$ cat config.mk
export PLATFORM = ihp-sg13g2
export DESIGN_NAME = prime_readout
export DESIGN_NICKNAME = d
export VERILOG_FILES = /design/src/rtl/prime_readout.sv
export SDC_FILE = /design/constraint.sdc
export NUM_CORES = 1
export LEC_CHECK = 0
export BUFFER_PORTS_ARGS = -buffer_cell sg13g2_buf_2
export CORE_MARGIN = 17
export CORE_UTILIZATION = 29
export CTS_CLUSTER_DIAMETER = 200
export DETAILED_ROUTE_END_ITERATION = 6
export PLACE_DENSITY = 0.47
export SLEW_MARGIN = 5
export SYNTH_ARGS = -nofsm -noshare
export SYNTH_HDL_FRONTEND = slang
export SYNTH_SLANG_ARGS = --single-unit
$ cat constraint.sdc
create_clock -name clk -period 1.17 [get_ports clk]
set_input_delay 0.1755 -clock clk [delete_from_list [all_inputs] [get_ports clk]]
set_output_delay 0.1755 -clock clk [all_outputs]
set_load 0.05 [all_outputs]
$ cat src/rtl/prime_readout.sv
// -----------------------------------------------------------------------------
// prime_readout
//
// Read-back side of the prime-entry path. One of the two stored primes is
// selected, converted to BCD by a sequential double-dabble engine (one input
// bit per clock), and shown in decimal on four active-low 7-segment digits.
// The selection moves on a debounced-by-edge push button press, or
// automatically every DWELL clocks when auto_en is high.
//
// Parameters
//   WIDTH        bit width of each stored prime (10 -> max 1023 -> 4 digits)
//   DWELL        clocks per entry when auto-alternating
//   SYNC_STAGES  flops in the next_n synchronizer (>= 2)
//
// Ports
//   clk           in   system clock
//   reset_n       in   asynchronous, active-low reset
//   prime0        in   stored first prime
//   prime1        in   stored second prime
//   prime0_valid  in   prime0 has been captured
//   prime1_valid  in   prime1 has been captured
//   next_n        in   raw push button, active-low, asynchronous
//   auto_en       in   1 = alternate entries every DWELL clocks
//   hex0..hex3    out  digits units..thousands, segments gfedcba, active-low
//   show_idx      out  index of the entry currently displayed
//   busy          out  conversion in progress
//   dbg_state     out  current FSM state (state_t encoding)
//
// Output contract: hex0..hex3 and show_idx are registered and change only on
// the clock edge that ends a conversion; that same edge drops busy. Every
// high-to-low transition of busy therefore marks exactly one fresh, complete
// display result, and the display is stable whenever busy is high.
// -----------------------------------------------------------------------------
module prime_readout #(
    parameter int WIDTH       = 10,
    parameter int DWELL       = 50_000_000,
    parameter int SYNC_STAGES = 2
) (
    input  logic             clk,
    input  logic             reset_n,
    input  logic [WIDTH-1:0] prime0,
    input  logic [WIDTH-1:0] prime1,
    input  logic             prime0_valid,
    input  logic             prime1_valid,
    input  logic             next_n,
    input  logic             auto_en,
    output logic [6:0]       hex0,
    output logic [6:0]       hex1,
    output logic [6:0]       hex2,
    output logic [6:0]       hex3,
    output logic             show_idx,
    output logic             busy,
    output logic [2:0]       dbg_state
);

    // -------------------------------------------------------------------------
    // Local constants
    // -------------------------------------------------------------------------
    localparam int DW_W  = (DWELL > 1) ? $clog2(DWELL) : 1;
    localparam int CNT_W = $clog2(WIDTH + 1);

    localparam logic [DW_W-1:0]  DWELL_LAST = DW_W'(DWELL - 1);
    localparam logic [CNT_W-1:0] CNT_LAST   = CNT_W'(WIDTH - 1);
    localparam logic [6:0]       SEG_BLANK  = 7'h7F;

    typedef enum logic [2:0] {
        ST_IDLE = 3'd0,
        ST_LOAD = 3'd1,
        ST_CONV = 3'd2,
        ST_DONE = 3'd3,
        ST_SHOW = 3'd4
    } state_t;

    // -------------------------------------------------------------------------
    // Segment encoder (gfedcba, active-low)
    // -------------------------------------------------------------------------
    function automatic logic [6:0] f_seg(input logic [3:0] d);
        logic [6:0] s;
        case (d)
            4'd0:    s = 7'b1000000;
            4'd1:    s = 7'b1111001;
            4'd2:    s = 7'b0100100;
            4'd3:    s = 7'b0110000;
            4'd4:    s = 7'b0011001;
            4'd5:    s = 7'b0010010;
            4'd6:    s = 7'b0000010;
            4'd7:    s = 7'b1111000;
            4'd8:    s = 7'b0000000;
            4'd9:    s = 7'b0010000;
            default: s = SEG_BLANK;
        endcase
        return s;
    endfunction

    // -------------------------------------------------------------------------
    // Button synchronizer and falling-edge detector
    // -------------------------------------------------------------------------
    // All flops reset high (button released) so reset release never looks
    // like a press. The edge detector yields one pulse per press no matter
    // how long the button is held.
    logic [SYNC_STAGES-1:0] r_sync;
    logic                   r_sync_prev;
    logic                   w_next_pulse;

    always_ff @(posedge clk or negedge reset_n) begin
        if (!reset_n) begin
            r_sync      <= '1;
            r_sync_prev <= 1'b1;
        end else begin
            r_sync      <= {r_sync[SYNC_STAGES-2:0], next_n};
            r_sync_prev <= r_sync[SYNC_STAGES-1];
        end
    end

    assign w_next_pulse = r_sync_prev & ~r_sync[SYNC_STAGES-1];

    // -------------------------------------------------------------------------
    // Entry selection and dwell timer
    // -------------------------------------------------------------------------
    logic            r_idx;
    logic [DW_W-1:0] r_dwell;
    logic            w_cur_valid;
    logic            w_oth_valid;
    logic            w_dwell_hit;
    logic            w_force_move;
    logic            w_toggle;

    assign w_cur_valid  = r_idx ? prime1_valid : prime0_valid;
    assign w_oth_valid  = r_idx ? prime0_valid : prime1_valid;
    assign w_dwell_hit  = auto_en && (r_dwell == DWELL_LAST);
    // Never sit on an invalid entry while the other one holds a value.
    assign w_force_move = !w_cur_valid && w_oth_valid;
    assign w_toggle     = w_force_move ||
                          ((w_next_pulse || w_dwell_hit) && w_oth_valid);

    always_ff @(posedge clk or negedge reset_n) begin
        if (!reset_n) begin
            r_idx   <= 1'b0;
            r_dwell <= '0;
        end else begin
            r_idx <= r_idx ^ w_toggle;
            // Restart the dwell period on any manual or automatic change so a
            // press always buys a full DWELL on the newly chosen entry.
            if (!auto_en || w_toggle || w_next_pulse || w_dwell_hit) begin
                r_dwell <= '0;
            end else begin
                r_dwell <= r_dwell + DW_W'(1);
            end
        end
    end

    // -------------------------------------------------------------------------
    // Trigger: selected entry differs from what the last conversion captured
    // -------------------------------------------------------------------------
    logic [WIDTH-1:0] w_sel_val;
    logic             w_sel_valid;
    logic [WIDTH-1:0] r_snap_val;
    logic             r_snap_valid;
    logic             r_snap_idx;
    logic             w_trig;

    assign w_sel_val   = r_idx ? prime1 : prime0;
    assign w_sel_valid = w_cur_valid;
    assign w_trig      = (w_sel_val != r_snap_val) ||
                         (w_sel_valid != r_snap_valid) ||
                         (r_idx != r_snap_idx);

    // -------------------------------------------------------------------------
    // Double-dabble datapath
    // -------------------------------------------------------------------------
    logic [WIDTH-1:0] r_shift;
    logic [15:0]      r_bcd;
    logic [CNT_W-1:0] r_bitcnt;
    logic [14:0]      w_bcd_adj;
    logic [15:0]      w_bcd_next;

    // Add 3 to every nibble >= 5 before the shift. The top nibble only needs
    // its low three bits kept, since its MSB is shifted out.
    always_comb begin
        w_bcd_adj = '0;
        for (int i = 0; i < 3; i++) begin
            if (r_bcd[4*i +: 4] >= 4'd5) begin
                w_bcd_adj[4*i +: 4] = r_bcd[4*i +: 4] + 4'd3;
            end else begin
                w_bcd_adj[4*i +: 4] = r_bcd[4*i +: 4];
            end
        end
        if (r_bcd[15:12] >= 4'd5) begin
            w_bcd_adj[14:12] = r_bcd[14:12] + 3'd3;
        end else begin
            w_bcd_adj[14:12] = r_bcd[14:12];
        end
    end

    assign w_bcd_next = {w_bcd_adj, r_shift[WIDTH-1]};

    // -------------------------------------------------------------------------
    // Display image of the final conversion step, with leading-zero blanking
    // -------------------------------------------------------------------------
    logic [3:0] w_d0, w_d1, w_d2, w_d3;
    logic       w_lz3, w_lz2, w_lz1;
    logic [6:0] w_hex0, w_hex1, w_hex2, w_hex3;

    assign w_d0 = w_bcd_next[3:0];
    assign w_d1 = w_bcd_next[7:4];
    assign w_d2 = w_bcd_next[11:8];
    assign w_d3 = w_bcd_next[15:12];

    // A digit is a leading zero when it and every higher digit are zero.
    assign w_lz3 = (w_d3 == 4'd0);
    assign w_lz2 = w_lz3 && (w_d2 == 4'd0);
    assign w_lz1 = w_lz2 && (w_d1 == 4'd0);

    always_comb begin
        w_hex0 = SEG_BLANK;
        w_hex1 = SEG_BLANK;
        w_hex2 = SEG_BLANK;
        w_hex3 = SEG_BLANK;
        if (r_snap_valid) begin
            w_hex0 = f_seg(w_d0);
            if (!w_lz1) w_hex1 = f_seg(w_d1);
            if (!w_lz2) w_hex2 = f_seg(w_d2);
            if (!w_lz3) w_hex3 = f_seg(w_d3);
        end
    end

    // -------------------------------------------------------------------------
    // Control FSM
    // -------------------------------------------------------------------------
    // The result is written to the display on the last CONV edge, so the
    // DONE cycle already shows it with busy low. A change seen during a
    // conversion is remembered in r_pending and serviced after DONE rather
    // than aborting the conversion in flight.
    state_t     r_state;
    logic       r_pending;
    logic       r_busy;
    logic       r_show_idx;
    logic [6:0] r_hex0, r_hex1, r_hex2, r_hex3;

    always_ff @(posedge clk or negedge reset_n) begin
        if (!reset_n) begin
            r_state      <= ST_IDLE;
            r_pending    <= 1'b0;
            r_busy       <= 1'b0;
            r_show_idx   <= 1'b0;
            r_snap_val   <= '0;
            r_snap_valid <= 1'b0;
            r_snap_idx   <= 1'b0;
            r_shift      <= '0;
            r_bcd        <= '0;
            r_bitcnt     <= '0;
            r_hex0       <= SEG_BLANK;
            r_hex1       <= SEG_BLANK;
            r_hex2       <= SEG_BLANK;
            r_hex3       <= SEG_BLANK;
        end else begin
            case (r_state)
                ST_IDLE, ST_SHOW: begin
                    if (w_trig) begin
                        r_state <= ST_LOAD;
                        r_busy  <= 1'b1;
                    end
                end

                ST_LOAD: begin
                    r_snap_val   <= w_sel_val;
                    r_snap_valid <= w_sel_valid;
                    r_snap_idx   <= r_idx;
                    r_shift      <= w_sel_val;
                    r_bcd        <= '0;
                    r_bitcnt     <= '0;
                    r_pending    <= 1'b0;
                    r_state      <= ST_CONV;
                end

                ST_CONV: begin
                    r_shift  <= {r_shift[WIDTH-2:0], 1'b0};
                    r_bcd    <= w_bcd_next;
                    r_bitcnt <= r_bitcnt + CNT_W'(1);
                    if (w_trig) begin
                        r_pending <= 1'b1;
                    end
                    if (r_bitcnt == CNT_LAST) begin
                        r_hex0     <= w_hex0;
                        r_hex1     <= w_hex1;
                        r_hex2     <= w_hex2;
                        r_hex3     <= w_hex3;
                        r_show_idx <= r_snap_idx;
                        r_busy     <= 1'b0;
                        r_state    <= ST_DONE;
                    end
                end

                ST_DONE: begin
                    r_pending <= 1'b0;
                    if (r_pending || w_trig) begin
                        r_state <= ST_LOAD;
                        r_busy  <= 1'b1;
                    end else begin
                        r_state <= ST_SHOW;
                    end
                end

                default: begin
                    r_state <= ST_IDLE;
                    r_busy  <= 1'b0;
                end
            endcase
        end
    end

    // -------------------------------------------------------------------------
    // Outputs
    // -------------------------------------------------------------------------
    assign hex0      = r_hex0;
    assign hex1      = r_hex1;
    assign hex2      = r_hex2;
    assign hex3      = r_hex3;
    assign show_idx  = r_show_idx;
    assign busy      = r_busy;
    assign dbg_state = r_state;

endmodule

==> results of run 1 <==
## flip-flops by register name (all words and copies together), names as in the netlist
signal and flops:
r_sync_prev 1, r_pending 1, r_bcd 16, r_dwell 26, hex3 7, hex0 7
hex2 7, busy 1, show_idx 1, r_sync 2, r_snap_idx 1, r_snap_val 10
r_bitcnt 4, r_shift 10, r_snap_valid 1, hex1 7, dbg_state 3, r_idx 1
## stage by stage
step	util, %	cells	TNS [ns]
after floorplan	-	719	-1.85
after global placement	33.7	914	-2.98
after detailed placement	33.8	915	-3.03
after CTS	36.6	959	-0.319
after global routing	38.2	979	-4.34
final	38.2	979	-0.492
## how the worst max path moves through the flow
stage                 startpoint            to  slack, ns  cells past startpoint
finish                     r_idx  dbg_state[2]      -0.06                      7
global route            r_bcd[9]       hex1[0]      -0.16                      7
CTS                        r_idx  dbg_state[2]      -0.06                      7
detailed placement         r_idx  dbg_state[2]      -0.14                      7
global placement     r_bitcnt[3]       hex2[1]      -0.11                      6
floorplan           dbg_state[1]       hex2[1]      -0.17                     10
## cell usage after synthesis (19+ instances only)
cell,count
inv_1,73
a21oi_1,51
xnor2_1,36
a21o_1,21
a22oi_1,24
dfrbpq_1,106
nand2_1,57
o21ai_1,65
nor2_1,69
buf_1,34
and2_1,19
a221oi_1,19
## cell type report
class	count	area, sq um	area share [%]
clock buffer	25	807	5.64
timing repair buffer	282	2710	19.0
multi-input combinational	487	5150	35.9
clock inverter	6	32.7	0.228
sequential	106	5220	36.4
inverter	73	399	2.79
## logic make-up (layout without fill, tap and decap cells)
group,count (synthesis),in the layout
xor gates and xnor gates,53,53
DFF,106,106
and+or+nand+nor,238,238
buffers and inverters,126,386
AOI/OAI and AO/OA,180,180
muxes,16,16
## what timing repair did
| item | in CTS | in global routing |
|---|---|---|
| setup buffers | 13 | 29 |
| endpoints found under the hold margin | 1 | 0 |
| pin swaps | 31 | 60 |
| resized for setup | 28 | 74 |
| setup endpoints to repair | 58 | 79 |
| hold buffers | 1 | 0 |
## worst register-to-register path, stage by stage, from the launching register on
cell and delay, ns:
dfrbpq_2 0.20, buf_8 0.09, mux2_1 0.17, xnor2_1 0.08
nand4_1 0.16, nor4_2 0.19, buf_2 0.14, and2_1 0.08
## where the power goes
group          internal (mW)  total [mW]  switching, mW
registers               5.42        5.56          0.137
logic                  0.516        1.39          0.878
clock network           2.14        3.24           1.10
total                   8.08        10.2           2.12
## layer usage
metal   global-route usage (%)  up-vias  share of wire (%)
Metal1                       -     3007                  -
Metal2                    13.5     2372                 56
Metal3                    9.20       31                 43
Metal4                       0        0               0.71
Metal5                       0        -                  0
==> impl_metrics.tcl, run 1 <==
set metrics [dict create \
    drv_slew 0 \
    end_kind "flop" \
    wl_metal2_um 12200 \
    whs_path_depth 3 \
    yosys-mux-area-fraction_pct 2.63 \
    clk_path_buf_depth 2 \
    antenna_left 0 \
    crit_type "reg -> reg" \
    final_cell_mix "buf_1 (164), buf_2 (95), dfrbpq_1 (92)" \
    die_w_um 229 \
    synthFlopType "dfrbpq_1" \
    maxCapViolations 0 \
    vdd_ir_drop_max_mv 32.9 \
    cts_tree "done" \
    synth_comb_area_leader "simple AND/OR/NAND/NOR gates" \
    overflow 0 \
    r2r-end "dbg_state[2]" \
    placed_cell_area_sq_mm 0.0127 \
    wirelength_um 21800 \
    synth_area_per_cell_sq_um 15.3 \
    finalPower_mw 10.2 \
    tap_cells 0 \
    r2r_slack_ns -0.06 \
    synthDistinctLibCells 32 \
    critical_path_required_ns 1.36 \
    grt_max_degree 17 \
    route.detailed.drc 0 \
    wl_metal3_um 9420 \
    design_area_sq_mm 0.0143 \
    synth_compound_area_share_pct 16.8 \
    metal4_length_um 154 \
    synth_top_area_cell "dfrbpq_1" \
    synth_area_sq_mm 0.0110 \
    track_usage_pct 5.58 \
    p_leak_nw 1520 \
    fillers 2445 \
    clock.fmax_mhz 811 \
    final_nets 993 \
    failed_checks "max-fanout violations, negative setup slack" \
    num_io_pins 59 \
    drv_fanout 1 \
    vias 5410 \
    yosys_warnings 1 \
    die_area_sq_mm 0.0525 \
    post-route-min-period_ns 1.23 \
    ys_seq_area_share_pct 47.1 \
    ys_seq_elements 106 \
    cts_root_buffer "buf_8" \
    dpl_worst_slack_ns -0.143 \
    cp_num_buf_inv 2 \
    tightest_slew_ns 0.250 \
    critPathTopFamily "simple AND/OR/NAND/NOR gates" \
    worst_slack_ns -0.0625 \
    chipHeight_um 229 \
    finalHoldViolCount 0 \
    holdCritPathClass "in -> reg" \
    cp_max_fo 8 \
    powerDensity_mw_per_mm2 712 \
    drtIter0Drc 165 \
    syn_nets 745 \
    synth_top_area_share_pct 47.1 \
    gp_congestion 0.454 \
    portBuffers 58 \
    coreArea_sq_mm 0.0375 \
    skew_ns 0.00983 \
    post-route-period-util_pct 105 \
    holdWs_ns 0.123 \
    mostFrequentLayoutCell "buf_1" \
    rows 51 \
    start_kind "flop" \
    yosys.area_share.simple_pct 18.6 \
    path_clk_slew_ns 0.03 \
    clkLatencyLatePin_ns 0.31 \
    relSlewSlack_pct 90.0 \
    max_stage_delay_ns 0.20 \
    cp_slowest_cell "dfrbpq_2" \
    crit_path_cell_trace "buf_8 > mux2_1 > xnor2_1 > nand4_1 > nor4_2 > buf_2 > and2_1" \
    post_drt_wl_per_cell_um 22.3 \
    htreeDepth 4 \
    num_antenna_cells 0 \
    ys_top_cells_by_area "dfrbpq_1 (47%), o21ai_1 (5.3%), xnor2_1 (4.7%)" \
    rsz0062_at_grt "true" \
    r2r_cells 7 \
    timing.rr.start "r_idx" \
    holdPathEnd "r_idx" \
    hpwl_um 16500 \
    drt_pass1_iterations 4 \
    cts_sinks 106 \
    grt_pass1_vias 5767 \
    synth_xor_xnor_area_share_pct 6.97 \
    drive_above_1_share_pct 20.9 \
    status "complete, but fails checks" \
    areaGrowthSynthToFinish_pct 29.8 \
    numCtsBuffers 17 \
    grt_pass1_wl_um 34800 \
    vias_per_cell 5.53 \
    synth_cells 719 \
    initial_core_util_pct 29.4 \
    finalSetupViolCount 22 \
    cp_data_arrival_time_ns 1.42 \
    antenna_found_initial 0 \
    worstHoldStart "prime0_valid" \
]
Note: power is estimated with default switching activity, not from simulation.
==> run 2, diff against run 1 <==
--- a/config.mk
+++ b/config.mk
@@ -11,6 +11,7 @@
 export CTS_CLUSTER_DIAMETER = 200
 export DETAILED_ROUTE_END_ITERATION = 6
 export PLACE_DENSITY = 0.47
+export REMOVE_ABC_BUFFERS = 1
 export SLEW_MARGIN = 5
 export SYNTH_ARGS = -nofsm -noshare
 export SYNTH_HDL_FRONTEND = slang
==> impl_metrics.tcl, run 2 (synthesized netlist as in run 1, its figures left out) <==
set metrics [dict create \
    vias_per_cell 5.64 \
    critical_path_required_ns 1.35 \
    crit_path_cell_trace "buf_8 > mux2_1 > xnor2_1 > nand4_1 > nor4_2 > buf_2 > and2_1" \
    antenna_found_initial 0 \
    clockPowerShare_pct 31.1 \
    grt_max_degree 17 \
    relSlewSlack_pct 90.9 \
    initial_core_util_pct 29.4 \
    cts_root_buffer "buf_8" \
    gp_congestion 0.508 \
    seq_power_share_pct 55.3 \
    tap_cells 0 \
    start_kind "flop" \
    cp_data_arrival_time_ns 1.43 \
    cp_slowest_cell "dfrbpq_2" \
    crit_type "reg -> reg" \
    p_sw_share_pct 20.7 \
    highest_layer "Metal4" \
    wirelength_um 21400 \
    drv_fanout 1 \
    metal4_length_um 146 \
    skew_ns 0.00461 \
    die_area_sq_mm 0.0525 \
    coreArea_sq_mm 0.0375 \
    largest_reg_flops 26 \
    clock.fmax_mhz 804 \
    maxCapViolations 0 \
    critPathTopFamily "simple AND/OR/NAND/NOR gates" \
    cts_sinks 106 \
    antenna_left 0 \
    end_kind "flop" \
    post_drt_wl_per_cell_um 22.6 \
    finalSetupViolCount 21 \
    drt_pass1_iterations 4 \
    vdd_ir_drop_max_mv 14.8 \
    grt_pass1_wl_um 34100 \
    timing.setup.tns_ns -0.768 \
    post-route-min-period_ns 1.24 \
    die_w_um 229 \
    drv_slew 0 \
    dpl_worst_slack_ns -0.129 \
    rsz0062_at_grt "true" \
    p_leak_nw 1550 \
    placed_cell_area_sq_mm 0.0126 \
    switchingPower_mw 2.08 \
    tightest_slew_ns 0.229 \
    cp_max_fo 4 \
    timing.rr.start "r_idx" \
    worst_slack_ns -0.0733 \
    drtIter0Drc 166 \
    worstHoldStart "prime0_valid" \
    mostFrequentLayoutCell "buf_1" \
    overflow 0 \
    holdWs_ns 0.125 \
    max_stage_delay_ns 0.21 \
    regMostFlops "r_dwell" \
    htreeDepth 4 \
    clk_path_buf_depth 2 \
    clkLatencyLatePin_ns 0.30 \
    grt_pass1_vias 5757 \
    num_io_pins 59 \
    final_cell_mix "buf_1 (141), dfrbpq_1 (98), buf_2 (90)" \
    drive_above_1_share_pct 19.2 \
    numCtsBuffers 17 \
    p_comb_share_pct 13.6 \
    wl_metal2_um 11300 \
    vias 5347 \
    crit_start "r_idx" \
    design_area_sq_mm 0.0139 \
    path_clk_slew_ns 0.03 \
    wl_metal3_um 10000 \
    final_nets 970 \
    track_usage_pct 5.49 \
    post-route-period-util_pct 106 \
    route.detailed.drc 0 \
    cts_tree "done" \
    num_antenna_cells 0 \
    chipHeight_um 229 \
    reg_top3 "r_dwell: 26 flops, r_bcd: 16 flops" \
    finalHoldViolCount 0 \
    status "complete, but fails checks" \
    portBuffers 58 \
    holdCritPathClass "in -> reg" \
    cp_num_buf_inv 2 \
    p_int_mw 7.97 \
    areaGrowthSynthToFinish_pct 25.7 \
    hpwl_um 16400 \
    powerDensity_mw_per_mm2 724 \
    failed_checks "max-fanout violations, negative setup slack" \
    rows 51 \
]
==> run 2: cell count changes in the layout (fill, tap and decap cells not counted), moves of 3 or more <==
cell,previous run,this run
buf_16,20,17
dfrbpq_2,14,8
buf_8,17,12
nor3_1,3,6
buf_4,10,15
buf_1,164,141
nor3_2,5,2
buf_2,95,90
dfrbpq_1,92,98
==> run 2: area by class of cell <==
cell class	instances	area, sq um
inverters	73	397
fillers	2447	23600
clock inverters	6	32.7
multi-input cells	487	5110
repair buffers	259	2380
clock buffers	17	749
flip-flops and latches	106	5210
==> run 2: worst paths after layout <==
check	endpoint	slack (ns)	cells past startpoint
setup reg to reg	dbg_state[2]	-0.07	7
hold reg to reg	r_sync[1]	0.19	0
max in group asynchronous	hex0[5]	0.67	3
hold / removal	r_idx	0.13	3
min in group asynchronous	r_snap_val[5]	0.14	1
setup / recovery	dbg_state[2]	-0.07	7
==> run 2: worst reg2reg max path: stages (launching register included) <==
cell and delay (ns):
dfrbpq_2 0.21, buf_8 0.09, mux2_1 0.17, xnor2_1 0.11, nand4_1 0.15, nor4_2 0.18
buf_2 0.14, and2_1 0.09
==> run 2: per-stage QoR <==
step	power, mW	cells	utilization, %
2_1_floorplan	6.45	666	-
3_3_place_gp	6.94	902	33.5
3_5_place_dp	6.95	902	33.5
4_1_cts	10.1	942	36.2
5_1_grt	10.4	948	37.0
6_report	10.0	948	37.0
==> run 2: power groups by stage <==
stage / logic [mW] / clock network [mW] / registers, mW
after CTS: 1.36 / 3.22 / 5.56
after detailed placement: 1.35 / 0 / 5.60
after global placement: 1.34 / 0 / 5.60
after floorplan: 0.869 / 0 / 5.58
after global routing: 1.49 / 3.35 / 5.58
final: 1.36 / 3.13 / 5.55
==> run 2: per-layer routing <==
| layer | vias up | GRT usage [%] |
|---|---|---|
| Metal5 | - | 0 |
| Metal4 | 0 | 0 |
| Metal3 | 35 | 9.79 |
| Metal2 | 2355 | 12.4 |
| Metal1 | 2957 | - |
==> run 2: repair_timing <==
action                     4_1_cts  5_1_grt
pin swaps                       25       39
setup buffers                   16        9
hold buffers                     1        0
hold endpoints to repair         1        0
setup endpoints to repair       42       79
gates resized for setup         22       57
